### config.mk
export PLATFORM = asap7
export DESIGN_NAME = uart_packet_rx_flat
export DESIGN_NICKNAME = d
export VERILOG_FILES = /design/src/rtl/uart_packet_rx_if.sv /design/src/rtl/uart_packet_rx.sv /design/src/flat_wrapper.sv
export SDC_FILE = /design/constraint.sdc
export NUM_CORES = 1
export LEC_CHECK = 0
export BUFFER_PORTS_ARGS = -buffer_cell BUFx2_ASAP7_75t_R
export CORE_MARGIN = 1.2
export CORE_UTILIZATION = 28
export CORNER = WC
export CTS_CLUSTER_SIZE = 12
export DETAILED_ROUTE_END_ITERATION = 12
export GPL_TIMING_DRIVEN = 0
export SYNTH_ARGS = -nofsm -noshare
export SYNTH_HDL_FRONTEND = slang
export SYNTH_SLANG_ARGS = --single-unit
### constraint.sdc
# times in ps, capacitances in fF
create_clock -name clk -period 575 [get_ports clk]
set_input_delay 28.75 -clock clk [delete_from_list [all_inputs] [get_ports clk]]
set_output_delay 28.75 -clock clk [all_outputs]
set_load 2 [all_outputs]
### src/rtl/uart_packet_rx_if.sv
// Byte-stream bundle around the packet framer: strobed input from the UART
// receiver and the valid/ready payload output toward the input loader.
interface uart_packet_rx_if;
  logic [7:0] rx_data;
  logic       rx_valid;
  logic [7:0] out_data;
  logic       out_valid;
  logic       out_ready;
  logic       out_last;

  modport slave  (input  rx_data, rx_valid, out_ready,
                  output out_data, out_valid, out_last);
  modport master (output rx_data, rx_valid, out_ready,
                  input  out_data, out_valid, out_last);
endinterface

### src/rtl/uart_packet_rx.sv
// Parses SOF/LEN/PAYLOAD/CHK frames from the UART byte strobe, buffers the
// payload and releases it on a valid/ready stream only after the checksum verifies.
module uart_packet_rx #(
  parameter int         MAX_LEN        = 16,
  parameter logic [7:0] SOF            = 8'hAA,
  parameter int         TIMEOUT_CYCLES = 12000
) (
  input  logic             clk,
  input  logic             rst,
  uart_packet_rx_if.slave  bus,
  output logic [7:0]       pkt_ok_cnt,
  output logic             chk_err,
  output logic             len_err,
  output logic             timeout,
  output logic             overrun,
  output logic             busy
);
  localparam int PTR_W = (MAX_LEN > 1) ? $clog2(MAX_LEN) : 1;
  localparam int TO_W  = $clog2(TIMEOUT_CYCLES + 1);

  typedef enum logic [2:0] {S_IDLE, S_LEN, S_PAYLOAD, S_CHK, S_SEND} state_e;

  state_e           state_q, state_d;
  logic [7:0]       len_q, len_d;
  logic [7:0]       acc_q, acc_d;
  logic [PTR_W-1:0] wr_ptr_q, wr_ptr_d;
  logic [PTR_W-1:0] rd_ptr_q, rd_ptr_d;
  logic [TO_W-1:0]  tmr_q, tmr_d;
  logic [7:0]       pkt_ok_cnt_q, pkt_ok_cnt_d;
  logic             out_valid_q, out_valid_d;
  logic             out_last_q, out_last_d;
  logic             chk_err_q, chk_err_d;
  logic             len_err_q, len_err_d;
  logic             timeout_q, timeout_d;
  logic             overrun_q, overrun_d;

  logic [7:0]       mem_q [MAX_LEN];
  logic             mem_we;
  logic [7:0]       sum8;
  logic             timed, tmr_hit, hs;

  assign sum8    = acc_q + bus.rx_data;
  assign timed   = (state_q == S_LEN) || (state_q == S_PAYLOAD) || (state_q == S_CHK);
  assign tmr_hit = (tmr_q == TO_W'(TIMEOUT_CYCLES));
  assign hs      = out_valid_q && bus.out_ready;

  always_comb begin
    state_d      = state_q;
    len_d        = len_q;
    acc_d        = acc_q;
    wr_ptr_d     = wr_ptr_q;
    rd_ptr_d     = rd_ptr_q;
    pkt_ok_cnt_d = pkt_ok_cnt_q;
    out_valid_d  = out_valid_q;
    out_last_d   = out_last_q;
    chk_err_d    = 1'b0;
    len_err_d    = 1'b0;
    timeout_d    = 1'b0;
    overrun_d    = 1'b0;
    mem_we       = 1'b0;
    // Silence counter restarts on entry to a timed state and on every byte.
    tmr_d        = timed ? tmr_q + TO_W'(1) : '0;
    if (timed && bus.rx_valid) tmr_d = '0;

    case (state_q)
      S_IDLE: if (bus.rx_valid && bus.rx_data == SOF) state_d = S_LEN;
      S_LEN: begin
        if (bus.rx_valid) begin
          len_d = bus.rx_data;
          acc_d = bus.rx_data;
          if (bus.rx_data > 8'(MAX_LEN)) begin
            len_err_d = 1'b1;
            state_d   = S_IDLE;
          end else if (bus.rx_data == 8'd0) begin
            state_d = S_CHK;
          end else begin
            wr_ptr_d = '0;
            state_d  = S_PAYLOAD;
          end
        end else if (tmr_hit) begin
          timeout_d = 1'b1;
          state_d   = S_IDLE;
        end
      end
      S_PAYLOAD: begin
        if (bus.rx_valid) begin
          mem_we   = 1'b1;
          wr_ptr_d = wr_ptr_q + PTR_W'(1);
          acc_d    = sum8;
          if (8'(wr_ptr_q) == len_q - 8'd1) state_d = S_CHK;
        end else if (tmr_hit) begin
          timeout_d = 1'b1;
          state_d   = S_IDLE;
        end
      end
      S_CHK: begin
        if (bus.rx_valid) begin
          if (sum8 == 8'd0) begin
            pkt_ok_cnt_d = pkt_ok_cnt_q + 8'd1;
            if (len_q != 8'd0) begin
              state_d     = S_SEND;
              rd_ptr_d    = '0;
              out_valid_d = 1'b1;
              out_last_d  = (len_q == 8'd1);
            end else begin
              state_d = S_IDLE;
            end
          end else begin
            chk_err_d = 1'b1;
            state_d   = S_IDLE;
          end
        end else if (tmr_hit) begin
          timeout_d = 1'b1;
          state_d   = S_IDLE;
        end
      end
      S_SEND: begin
        // No backpressure toward the receiver: bytes arriving here are lost.
        overrun_d = bus.rx_valid;
        if (hs) begin
          rd_ptr_d = rd_ptr_q + PTR_W'(1);
          if (out_last_q) begin
            state_d     = S_IDLE;
            out_valid_d = 1'b0;
            out_last_d  = 1'b0;
          end else begin
            out_last_d = (8'(rd_ptr_q) + 8'd2 == len_q);
          end
        end
      end
      default: state_d = S_IDLE;
    endcase
  end

  always_ff @(posedge clk) begin
    if (rst) begin
      state_q      <= S_IDLE;
      len_q        <= '0;
      acc_q        <= '0;
      wr_ptr_q     <= '0;
      rd_ptr_q     <= '0;
      tmr_q        <= '0;
      pkt_ok_cnt_q <= '0;
      out_valid_q  <= 1'b0;
      out_last_q   <= 1'b0;
      chk_err_q    <= 1'b0;
      len_err_q    <= 1'b0;
      timeout_q    <= 1'b0;
      overrun_q    <= 1'b0;
    end else begin
      state_q      <= state_d;
      len_q        <= len_d;
      acc_q        <= acc_d;
      wr_ptr_q     <= wr_ptr_d;
      rd_ptr_q     <= rd_ptr_d;
      tmr_q        <= tmr_d;
      pkt_ok_cnt_q <= pkt_ok_cnt_d;
      out_valid_q  <= out_valid_d;
      out_last_q   <= out_last_d;
      chk_err_q    <= chk_err_d;
      len_err_q    <= len_err_d;
      timeout_q    <= timeout_d;
      overrun_q    <= overrun_d;
    end
  end

  always_ff @(posedge clk) begin
    if (mem_we) mem_q[wr_ptr_q] <= bus.rx_data;
  end

  assign bus.out_data  = mem_q[rd_ptr_q];
  assign bus.out_valid = out_valid_q;
  assign bus.out_last  = out_last_q;
  assign pkt_ok_cnt    = pkt_ok_cnt_q;
  assign chk_err       = chk_err_q;
  assign len_err       = len_err_q;
  assign timeout       = timeout_q;
  assign overrun       = overrun_q;
  assign busy          = (state_q != S_IDLE);
endmodule

### src/flat_wrapper.sv
// flat-port wrapper written by rule: the top's interface ports become plain ports
module uart_packet_rx_flat 
#(
  parameter int         MAX_LEN        = 16,
  parameter logic [7:0] SOF            = 8'hAA,
  parameter int         TIMEOUT_CYCLES = 12000
)
  (clk, rst, pkt_ok_cnt, chk_err, len_err, timeout, overrun, busy, bus_rx_data, bus_rx_valid, bus_out_ready, bus_out_data, bus_out_valid, bus_out_last);
  uart_packet_rx_if bus_i ();
  input  logic clk;
  input  logic rst;
  output logic [7:0] pkt_ok_cnt;
  output logic chk_err;
  output logic len_err;
  output logic timeout;
  output logic overrun;
  output logic busy;
  input wire logic [$bits(bus_i.rx_data)-1:0] bus_rx_data;
  input wire logic [$bits(bus_i.rx_valid)-1:0] bus_rx_valid;
  input wire logic [$bits(bus_i.out_ready)-1:0] bus_out_ready;
  output wire logic [$bits(bus_i.out_data)-1:0] bus_out_data;
  output wire logic [$bits(bus_i.out_valid)-1:0] bus_out_valid;
  output wire logic [$bits(bus_i.out_last)-1:0] bus_out_last;
  assign bus_i.rx_data = bus_rx_data;
  assign bus_i.rx_valid = bus_rx_valid;
  assign bus_i.out_ready = bus_out_ready;
  assign bus_out_data = bus_i.out_data;
  assign bus_out_valid = bus_i.out_valid;
  assign bus_out_last = bus_i.out_last;
  uart_packet_rx #(.MAX_LEN(MAX_LEN), .SOF(SOF), .TIMEOUT_CYCLES(TIMEOUT_CYCLES)) u_core (.clk(clk), .rst(rst), .bus(bus_i), .pkt_ok_cnt(pkt_ok_cnt), .chk_err(chk_err), .len_err(len_err), .timeout(timeout), .overrun(overrun), .busy(busy));
endmodule
[Word-level counts from Yosys, hierarchy flattened]
Memories as Yosys holds them, arrays and structs flattened. A register that Yosys moved wholly into a read port is not among the register bits.
Cells that the tools add are included.
Widths: inputs -> output; s select.
Cells by class
  $lt $le $gt $ge: 1
  add/sub/neg operators: 7
  bitwise gates (word level): 6
  mux-type cells: 47
  eq/ne operators: 20
  reductions and logical operators: 25
Operators by type and width (number)
  $mux 4: 10
  $mux 3: 11
  $mux 1: 18
  $logic_not 8->1: 2
  $mux 8: 2
  $pmux 4 s2: 2
  $pmux 8 s2: 1
  $pmux 3 s5: 1
  $reduce_or 3->1: 5
  $add 14x1->14 const B: 1
  $eq 14x14->1 const B: 1
  $ne 2x2->1 const B: 7
  $reduce_and 5->1: 2
  $add 4x1->4 const B: 2
  $add 8x1->8 const B: 1
  $add 8x8->8: 1
  $eq 4x8->1: 1
  $eq 8x1->1 const B: 1
  $eq 8x8->1: 1
  $eq 8x8->1 const B: 1
  $gt 8x5->1 const B: 1
  $reduce_bool 8->1: 1
  $sub 8x1->8 const B: 1
  $eq 3x2->1 const B: 2
  17 further kinds: 30
Word-level totals
  RAM bits: 128
  memories: 1
  register bits after elaboration: 55
  word-level logic and storage cells: 120
  output and inout bits: 23
Memory list
  u_core.mem_q: depth 16, width 8, rd ports 1, clocked after memory_dff 1, write ports 1, RTL line uart_packet_rx.sv:37  | logic [7:0] mem_q [MAX_LEN];

[Logic depth before layout (Yosys ltp)]
Gate-level depths: netlist of the first run.
  word-level depth: 7
  depth in mapped cells: 13
  depth with buffers taken out: 11

[Worst setup path after synthesis of the first run]
No wires, ideal clock.
  path type: flip-flop to flip-flop
  from: register u_core.acc_q[0]
  to: register u_core.pkt_ok_cnt_q[3], in the netlist u_core.pkt_ok_cnt[3]
  arrival: 590.7 ps
  library setup time: 29.5 ps
  setup slack: -45.3 ps
  required time: 545.5 ps
  cell stages (with the launch flop): 13
  cell sequence: DFFHQNx1 -> INVx1 -> AND2x2 -> FAx1 -> XNOR2x1 -> XNOR2x2 -> AND4x1 -> OA211x2 -> OA211x2 -> AND3x1 -> BUFx3 -> NAND2x1 -> AND3x1
Between the ends
  word-level cells in the longest chain between the ends: 3
Ends and longest elaborated chain
  start, declared: RTL line uart_packet_rx.sv:25  | logic [7:0] acc_q, acc_d;
  start signal, assigned: RTL line uart_packet_rx.sv:139  | acc_q <= '0;
  start signal, assigned: RTL line uart_packet_rx.sv:153  | acc_q <= acc_d;
  $add 8x8->8: RTL line uart_packet_rx.sv:42  | assign sum8 = acc_q + bus.rx_data;
  $logic_not 8->1: RTL line uart_packet_rx.sv:98  | if (sum8 == 8'd0) begin
  $reduce_and 3->1 (no line)
  end signal, assigned: RTL line uart_packet_rx.sv:157  | pkt_ok_cnt_q <= pkt_ok_cnt_d;
  end, declared: RTL line uart_packet_rx.sv:29  | logic [7:0] pkt_ok_cnt_q, pkt_ok_cnt_d;
Every way passes these cells.
A chain may end at the register's enable or synchronous reset.

[Final worst setup path of the first run]
  from: register u_core.acc_q[0]
  to: register u_core.out_valid_q, in the netlist u_core.bus.out_valid
Between the ends
  word-level cells in the longest chain between the ends: 4
Ends and longest elaborated chain
  $add 8x8->8: RTL line uart_packet_rx.sv:42
  $logic_not 8->1: RTL line uart_packet_rx.sv:98
  $ne 2x2->1 (no line)
  $reduce_and 6->1 (no line)
  end signal, assigned: RTL line uart_packet_rx.sv:158  | out_valid_q <= out_valid_d;
  end, declared: RTL line uart_packet_rx.sv:30  | logic out_valid_q, out_valid_d;
Every way passes these cells.

==> run_results.csv, run 1 <==
group,metric,value,unit
run_status,status,"finished with violations",
run_status,violations,"negative setup slack",
worst_setup_path,r2r_cells,12,
worst_setup_path,end_kind,"flop",
route,drt-wirelength-per-cell,2.32,µm
final_layout,diodes,0,
worst_setup_path,reg2reg_slack,-45,ps
placed_design,hpwl,2310,µm
timing,final.min_clock_period,620,ps
floorplanning,initial_utilization,0.285,
cts,cts_root_buf,"BUFx8",
route,drt_wl_total,3270,µm
placed_design,numPortBuffers,32,
floorplanning,dieWidth,24.8,µm
synthesis,ys_seq_area_frac,0.387,
min_path,hold_end,"u_core.overrun$_SDFF_PP0_",
final_layout,area_growth_syn_to_layout,13.6,%
power_and_ir_drop,leakage,2.36,µW
cts,h-tree-depth,4,
min_path,hold_start,"bus_rx_valid",
final_layout,final_cell_mix,"DFFHQNx1 (187), NAND2x1 (144), AO21x1 (128), INVx1 (111), BUFx2 (106)",
synthesis,ys.flop_type,"DFFHQNx1",
floorplanning,core-area,495,µm²
cts,cts.reportedPaths.clkPinSlew,23,ps
synthesis,ys_ff_latch,187,
worst_setup_path,cp.required,667,ps
final_layout,post_route_cells_drive_above_1_share,0.349,
timing,fin_skew,9.79,ps
worst_setup_path,cpMaxStageDelayCell,"DFFHQNx1",
worst_setup_path,start_kind,"flop",
job,cap_violations,0,
route,first_iter_violations,202,
timing,slew_headroom,0.389,
floorplanning,num_io_pins,35,
synthesis,synth-async-reset-ratio,0,
route,drc,0,
worst_setup_path,timing.rr.start,"u_core.acc_q[0]$_SDFFE_PP0P_",
cts,cts_tree,"done",
power_and_ir_drop,peakVddDrop,1680,µV
worst_setup_path,r2r-end,"u_core.bus.out_valid$_SDFFE_PP0P_",
floorplanning,die_y,24.8,µm
worst_setup_path,critPathArrivalTime,712,ps
timing,finalWorstSetupSlack,-45.1,ps
global_routing,grt_pass1_vias,8989,
timing,tns,-660,ps
power_and_ir_drop,powerDensity,4090,mW/mm²
route,dr.pass1.iters,3,
final_layout,final_common_cell,"DFFHQNx1",
global_routing,grt_max_degree,19,
worst_setup_path,cp_common_cell,"OA211x2",
timing,tightest_slew,196,ps
route,detail-route-antenna-nets,0,
worst_setup_path,crit_chain,"INVx2 -> AND2x4 -> FAx1 -> XNOR2x1 -> XNOR2x2 -> AND4x1 -> OA211x2 -> OA211x2 -> AND4x2 -> BUFx3 -> OAI21x1 -> AO32x1",
floorplanning,row_count,82,
route,vias_per_cell,7.19,
power_and_ir_drop,power,656,µW
min_path,hold_depth,4,
cts,cts_buffers,17,
timing,period_share,1.08,
global_routing,grt_pass1_wl,4930,µm
synthesis,synth_cell_types,42,
route,vias,10106,
final_layout,final_util,0.324,
placed_design,gp_congestion,0.568,
synthesis,postSynthAreaPerCell,0.123,µm²
synthesis,syn_nets,1163,
timing,hold_viol,0,
worst_setup_path,critPathMaxFanout,7,
cts,cts_max_path_buffers,2,
global_routing,grt_overflow,0,
timing,setup-violations-final,20,
cts,clk_latency,117,ps
synthesis,synth_cells,1150,
timing,drv_slew,0,
worst_setup_path,critPathKind,"reg -> reg",
synthesis,yosysWarnings,1,
cts,clkSinkCount,187,
floorplanning,die-area,617,µm²
min_path,hold_path.class,"in -> reg",
timing,rsz0062_at_grt,"true",
synthesis,syn_area,141,µm²
final_layout,final_net_count,1242,
worst_setup_path,slowest_delay,87,ps
timing,fmax,1610,MHz
global_routing,gr-usage-all-layers,0.0638,
==> Yosys cell counts (9+ instances only) <==
master,n,area share
OR2x2,19,0.012
OAI21x1,14,0.012
XNOR2x2,16,0.018
AOI21x1,14,0.012
AND2x2,31,0.019
DFFHQNx1,187,0.39
OR3x1,39,0.024
NOR2x1,84,0.052
INVx1,114,0.035
NAND2x1,146,0.091
OR4x1,10,0.0072
BUFx2,78,0.040
OA211x2,66,0.055
AND3x1,42,0.026
OA21x2,91,0.066
XOR2x2,9,0.010
BUFx3,9,0.0056
AO21x1,128,0.079
AND4x1,10,0.0072
==> kinds of logic (layout without fill, tap and decap cells) <==
kind of cell	count (synthesis)	count (layout)	share of synthesized area
XOR/XNOR	27	27	0.0309
AND/OR/NAND/NOR	397	397	0.253
buffers and inverters	204	296	0.0836
flip-flops	187	187	0.387
AO/OA/AOI/OAI	330	330	0.241
adder cells (fa/ha/maj)	5	5	0.00517
==> timing repair <==
item | 4_1_cts | 5_1_grt
gates cloned | 1 | 3
endpoints found under the setup margin | 33 | 35
pin swaps | 8 | 10
setup buffers | 6 | 12
resized for setup | 17 | 52
endpoints found under the hold margin | 22 | 0
hold buffers | 9 | 0
==> layout make-up <==
cell class / count / area [µm²]
clock inverter: 13 / 2.07
timing repair buffer: 63 / 5.29
multi-input combinational: 759 / 74.8
tap: 164 / 4.78
inverter: 115 / 5.10
clock buffer: 19 / 5.95
buffer: 86 / 7.60
sequential: 187 / 54.5
fill: 2237 / 335
==> metrics by stage <==
stage          setup WS (ps)  cell area (µm²)  hold WS, ps  cells
5_1_grt                -57.5              160         7.98   1406
3_3_place_gp            -164              148         78.2   1346
3_5_place_dp            -158              148         77.7   1346
6_report               -45.1              160         11.8   1406
4_1_cts                -42.4              158         6.49   1393
2_1_floorplan          -44.7              141         52.0   1150
==> metal layers <==
layer,track usage,wire length [µm]
M2,0.165,1450
M3,0.120,1500
M4,0.0157,278
M5,0.0108,35
M6,0,0
M7,0,0
==> how the worst max path moves through the flow <==
stage | start | end | cells past startpoint
floorplan | u_core.acc_q[0]$_SDFFE_PP0P_ | u_core.bus.out_valid$_SDFFE_PP0P_ | 12
global placement | bus_rx_data[0] | u_core.bus.out_valid$_SDFFE_PP0P_ | 14
detailed placement | bus_rx_data[0] | u_core.bus.out_valid$_SDFFE_PP0P_ | 14
CTS | u_core.acc_q[0]$_SDFFE_PP0P_ | u_core.rd_ptr_q[2]$_SDFFE_PP0P_ | 12
global route | u_core.acc_q[0]$_SDFFE_PP0P_ | u_core.bus.out_valid$_SDFFE_PP0P_ | 12
finish | u_core.acc_q[0]$_SDFFE_PP0P_ | u_core.bus.out_valid$_SDFFE_PP0P_ | 12
==> sequential cells by signal, summed over array words and instances, names as in the netlist, 3 cells and up, named ones only <==
name and count:
u_core.acc_q 8, u_core.len_q 8, u_core.mem_q 128, u_core.pkt_ok_cnt 8, u_core.rd_ptr_q 4, u_core.state_q 3
u_core.tmr_q 14, u_core.wr_ptr_q 4
==> where the power goes <==
group          internal [µW]  total, µW  switching [µW]
combinational           7.37       22.1            13.0
sequential               304        305           0.172
clock                    188        329             141
total                    500        656             154
==> critical path: cells and delay by family, from the launching register on <==
| family | cells | cell delay, ps |
|---|---|---|
| AND/OR/NAND/NOR | 3 | 103 |
| AO/OA/AOI/OAI | 4 | 181 |
| XOR/XNOR | 2 | 112 |
| buffers and inverters | 2 | 52 |
| flip-flops | 1 | 87 |
| adder cells (fa/ha/maj) | 1 | 57 |
(Power assumes the default switching activity.)
==> inputs of run 2 (changes only) <==
SKIP_CTS_REPAIR_TIMING = 1   (was default)
==> run 2 against run 1 <==
The flow still finishes with violations (negative setup slack). First-iteration DRC count decreased by 7.4%. Power about the same. Utilization barely moved. Critical path type unchanged.
==> run_results.csv, run 2 (synthesis gave the netlist of run 1 again) <==
group,metric,value,unit
run_status,status,"finished with violations",
run_status,violations,"negative setup slack",
final_layout,diodes,0,
placed_design,numPortBuffers,32,
global_routing,grt_pass1_vias,8899,
min_path,hold_depth,4,
timing,fin_skew,9.02,ps
final_layout,final_util,0.323,
min_path,hold_start,"bus_rx_valid",
final_layout,area_growth_syn_to_layout,13.5,%
cts,cts_tree,"done",
worst_setup_path,critPathMaxFanout,7,
floorplanning,initial_utilization,0.285,
timing,tightest_slew,197,ps
floorplanning,core-area,495,µm²
route,detail-route-antenna-nets,0,
route,drt-wirelength-per-cell,2.33,µm
power_and_ir_drop,peakVddDrop,1680,µV
final_layout,top_register,"u_core.mem_q",
cts,cts.reportedPaths.clkPinSlew,23,ps
cts,cts_root_buf,"BUFx8",
cts,cts_max_path_buffers,2,
route,drt_wl_total,3270,µm
worst_setup_path,end_kind,"flop",
route,m4_length,258,µm
route,vias_per_cell,7.26,
route,highest_layer,"M5",
final_layout,reg_top3,"u_core.mem_q x128, u_core.tmr_q x14",
worst_setup_path,critPathKind,"reg -> reg",
floorplanning,num_io_pins,35,
power_and_ir_drop,leakage,2.35,µW
final_layout,final_cell_mix,"DFFHQNx1 (187), NAND2x1 (144), AO21x1 (128), INVx1 (111), BUFx2 (105)",
final_layout,n_fill_cell,2238,
timing,drv_slew,0,
route,vias,10182,
global_routing,grt_max_degree,19,
min_path,hold_end,"u_core.overrun$_SDFF_PP0_",
final_layout,largest_reg_flops,128,
floorplanning,die-area,617,µm²
timing,setup-violations-final,20,
timing,rsz0062_at_grt,"true",
floorplanning,die_y,24.8,µm
final_layout,post_route_cells_drive_above_1_share,0.348,
route,m2_length,1470,µm
cts,cts_buffers,17,
min_path,hold_path.class,"in -> reg",
final_layout,final_common_cell,"DFFHQNx1",
worst_setup_path,r2r_cells,12,
global_routing,grt_overflow,0,
timing,hold_viol,0,
worst_setup_path,critPathArrivalTime,720,ps
timing,slew_headroom,0.383,
route,first_iter_violations,187,
global_routing,gr-usage-all-layers,0.0635,
timing,fmax,1600,MHz
timing,tns,-846,ps
route,drc,0,
route,wl_m3,1510,µm
power_and_ir_drop,powerDensity,4100,mW/mm²
placed_design,post_dp_cell_area,148,µm²
cts,clkSinkCount,187,
final_layout,instances_no_fill,1403,
worst_setup_path,reg2reg_slack,-52,ps
cts,h-tree-depth,4,
job,cap_violations,0,
global_routing,grt_pass1_wl,4900,µm
placed_design,post-place-cells,1346,
final_layout,final_net_count,1239,
timing,final.min_clock_period,627,ps
worst_setup_path,timing.rr.start,"u_core.acc_q[0]$_SDFFE_PP0P_",
placed_design,hpwl,2310,µm
cts,clk_latency,116,ps
timing,fin_hold_ws,12.8,ps
worst_setup_path,cp.required,668,ps
route,dr.pass1.iters,3,
timing,finalWorstSetupSlack,-51.8,ps
final_layout,fin_area,160,µm²
timing,period_share,1.09,
worst_setup_path,start_kind,"flop",
worst_setup_path,r2r-end,"u_core.pkt_ok_cnt[0]$_SDFFE_PP0P_",
floorplanning,dieWidth,24.8,µm
placed_design,gp_congestion,0.568,
floorplanning,row_count,82,
run 2: cell types whose count changed in the layout (fill, tap and decap cells not counted), sizes merged:
cell / before / now
BUF: 168 / 165
run 2: worst max-delay path: stages, from the launching register on:
cell      delay [ps]
DFFHQNx1          92
INVx2             24
AND2x4            34
FAx1              57
INVx1             39
MAJx2             58
AO221x1           47
AND2x2            32
XNOR2x2           57
AND3x2            56
BUFx4f            36
AND3x1            37
OA21x2            32
run 2: cell type report:
cell class / instances / area (µm²) / area share
well taps: 164 / 4.78 / 0.0299
repair buffers: 60 / 5.03 / 0.0314
plain buffers: 86 / 7.67 / 0.0479
clock buffers: 19 / 5.95 / 0.0372
clock inverters: 13 / 2.07 / 0.0129
flip-flops and latches: 187 / 54.5 / 0.341
multi-input cells: 759 / 74.8 / 0.468
inverters: 115 / 5.09 / 0.0318
run 2: report_power, final:
group	internal [µW]	total (µW)	switching (µW)
sequential	304	305	0.173
clock	188	329	141
combinational	7.41	22.1	13.1
total	500	656	154
run 2: per-stage QoR:
step	setup slack, ps	total power, µW
after floorplan	-44.7	329
after global placement	-164	336
after detailed placement	-158	336
after CTS	-92.1	658
after global routing	-67.9	670
final	-51.8	656
run 2: how the worst max path moves through the flow:
stage	from	endpoint	slack, ps	cells past startpoint
detailed placement	bus_rx_data[0]	u_core.bus.out_valid$_SDFFE_PP0P_	-158	14
floorplan	u_core.acc_q[0]$_SDFFE_PP0P_	u_core.bus.out_valid$_SDFFE_PP0P_	-45	12
global placement	bus_rx_data[0]	u_core.bus.out_valid$_SDFFE_PP0P_	-164	14
global route	u_core.acc_q[0]$_SDFFE_PP0P_	u_core.pkt_ok_cnt[5]$_SDFFE_PP0P_	-68	12
CTS	u_core.acc_q[0]$_SDFFE_PP0P_	u_core.bus.out_valid$_SDFFE_PP0P_	-92	12
finish	u_core.acc_q[0]$_SDFFE_PP0P_	u_core.pkt_ok_cnt[0]$_SDFFE_PP0P_	-52	12
run 2: routing by layer:
layer | global-route usage | up-vias
M7 | 0 | -
M6 | 0 | 0
M5 | 0.0107 | 0
M4 | 0.0158 | 41
M3 | 0.119 | 456
M2 | 0.164 | 5706
M1 | - | 3979
==> inputs of run 3 (changes only) <==
BUFFER_PORTS_ARGS = default   (was -buffer_cell BUFx2_ASAP7_75t_R)
DONT_BUFFER_PORTS = 1   (was default)
==> run 3 against run 2 <==
The flow still finishes with violations (negative setup slack). Setup slack worse by 8.9 ps. Clock-buffer cell count up 1. Sequential share of layout area up 0.40 points. Final cell count down 2.0%. Cell area down 1.2%. Critical path depth unchanged. Wire length down 0.40%. Combinational power down 3%. Utilization down 0.37 points. Clock skew up 0.85 ps. Maximum frequency down 1.4%. Sequential power about the same. Largest cell class unchanged. Largest power group unchanged.
==> run_results.csv, run 3 (synthesis gave the netlist of run 1 again) <==
group,metric,value,unit
power_and_ir_drop,peakVddDrop,2850,µV
timing,tns,-933,ps
power_and_ir_drop,clock_power_share,0.511,
route,dr.pass1.iters,4,
timing,fin_skew,9.87,ps
floorplanning,die-area,617,µm²
floorplanning,dieWidth,24.8,µm
placed_design,post_dp_cell_area,146,µm²
power_and_ir_drop,powerDensity,4210,mW/mm²
timing,setup-violations-final,20,
floorplanning,core-area,495,µm²
final_layout,diodes,0,
timing,fin_hold_ws,2.38,ps
worst_setup_path,crit_chain,"INVx2 -> AND2x4 -> FAx1 -> INVx1 -> MAJx2 -> AO221x1 -> AND2x2 -> XNOR2x2 -> AND4x2 -> NOR2x1 -> AO32x1 -> BUFx3",
timing,hold_viol,0,
worst_setup_path,critPathArrivalTime,742,ps
job,cap_violations,0,
cts,h-tree-depth,4,
power_and_ir_drop,combPwrFrac,0.032,
route,detail-route-antenna-nets,0,
final_layout,top_register,"u_core.mem_q",
final_layout,instances_no_fill,1375,
worst_setup_path,cpMaxStageDelayCell,"DFFHQNx1",
final_layout,reg_top3,"u_core.mem_q x128, u_core.tmr_q x14",
global_routing,grt_max_degree,19,
power_and_ir_drop,leakage,2.24,µW
power_and_ir_drop,swShare,0.230,
final_layout,area_growth_syn_to_layout,12.2,%
placed_design,hpwl,2300,µm
floorplanning,die_y,24.8,µm
floorplanning,row_count,82,
global_routing,grt_overflow,0,
route,first_iter_violations,156,
final_layout,n_fill_cell,2202,
final_layout,final_common_cell,"DFFHQNx1",
timing,tightest_slew,183,ps
cts,cts_tree,"done",
global_routing,grt_pass1_vias,8533,
floorplanning,num_io_pins,35,
floorplanning,initial_utilization,0.285,
final_layout,post_route_cells_drive_above_1_share,0.332,
timing,drv_slew,0,
timing,slew_headroom,0.428,
run_status,status,"finished with violations",
final_layout,final_net_count,1211,
cts,cts_buffers,17,
final_layout,largest_reg_flops,128,
final_layout,final_cell_mix,"DFFHQNx1 (187), NAND2x1 (144), AO21x1 (128), INVx1 (112), BUFx2 (96)",
power_and_ir_drop,power.switching,153,µW
route,drt_wl_total,3260,µm
timing,fmax,1570,MHz
placed_design,post-place-cells,1314,
timing,period_share,1.11,
global_routing,grt_pass1_wl,4810,µm
cts,clkSinkCount,187,
route,vias,10078,
cts,clk_latency,118,ps
timing,final.min_clock_period,636,ps
worst_setup_path,slowest_delay,91,ps
min_path,hold_path.class,"in -> reg",
route,vias_per_cell,7.33,
run_status,violations,"negative setup slack",
worst_setup_path,timing.rr.start,"u_core.acc_q[0]$_SDFFE_PP0P_",
route,drc,0,
power_and_ir_drop,power,666,µW
worst_setup_path,critPathKind,"reg -> reg",
worst_setup_path,cp.required,681,ps
worst_setup_path,critPathMaxFanout,7,
timing,rsz0062_at_grt,"true",
power_and_ir_drop,internal-power,511,µW
worst_setup_path,worst-path-buf-inv,3,
worst_setup_path,end_kind,"flop",
placed_design,numPortBuffers,0,
route,drt-wirelength-per-cell,2.37,µm
global_routing,gr-usage-all-layers,0.0628,
min_path,hold_start,"bus_rx_data[1]",
worst_setup_path,start_kind,"flop",
cts,cts_root_buf,"BUFx8",
timing,finalWorstSetupSlack,-60.8,ps
power_and_ir_drop,seqPwrFrac,0.457,
cts,cts_max_path_buffers,2,
cts,cts.reportedPaths.clkPinSlew,23,ps
placed_design,gp_congestion,0.557,
worst_setup_path,critPathLaunch,"u_core.acc_q[0]$_SDFFE_PP0P_",
final_layout,fin_area,158,µm²
worst_setup_path,cp_top_family,"simple AND/OR/NAND/NOR gates",
run 3: worst register-to-register path, stage by stage (launching register included):
cell and delay, ps:
DFFHQNx1 91, INVx2 24, AND2x4 34, FAx1 57
INVx1 38, MAJx2 55, AO221x1 46, AND2x2 32
XNOR2x2 59, AND4x2 79, NOR2x1 28, AO32x1 50
BUFx3 30
run 3: final cells by class:
cell class / count / area [µm²] / share of cell area
tap: 164 / 4.78 / 0.0302
timing repair buffer: 31 / 2.32 / 0.0147
clock inverter: 12 / 3.16 / 0.0200
sequential: 187 / 54.5 / 0.345
inverter: 115 / 5.07 / 0.0321
multi-input combinational: 759 / 74.8 / 0.473
clock buffer: 20 / 6.39 / 0.0404
buffer: 87 / 7.01 / 0.0444
run 3: path summary, 6_finish.rpt:
check | end | slack, ps | depth (start not counted)
worst max register to register | flop | -61 | 12
worst max-delay path | flop | -61 | 12
worst min register to register | u_core.len_q[6]$_SDFFE_PP0P_ | 81 | 1
worst min-delay path | u_core.mem_q[3][1]$_DFFE_PP_ | 2 | 5
run 3: power by group through the flow:
| stage | combinational, µW | sequential (µW) | clock [µW] |
|---|---|---|---|
| after floorplan | 15.0 | 314 | 0 |
| after global placement | 19.4 | 314 | 0 |
| after detailed placement | 19.5 | 314 | 0 |
| after CTS | 19.5 | 305 | 343 |
| after global routing | 22.5 | 304 | 353 |
| final | 21.5 | 305 | 340 |
run 3: per-stage QoR:
stage | setup slack [ps] | utilization
finish | -60.8 | 0.319
global route | -74.2 | 0.319
CTS | -92.3 | 0.314
detailed placement | -122 | 0.295
global placement | -123 | 0.295
floorplan | -44.7 | -
run 3: routing by layer:
metal  track usage  vias to the layer above  wire, µm
M3           0.115                      458      1480
M5         0.00935                        0        32
M2           0.162                     5660      1490
M1               -                     3923         -
M6               0                        0         0
M7               0                        -         0
M4          0.0199                       37       263
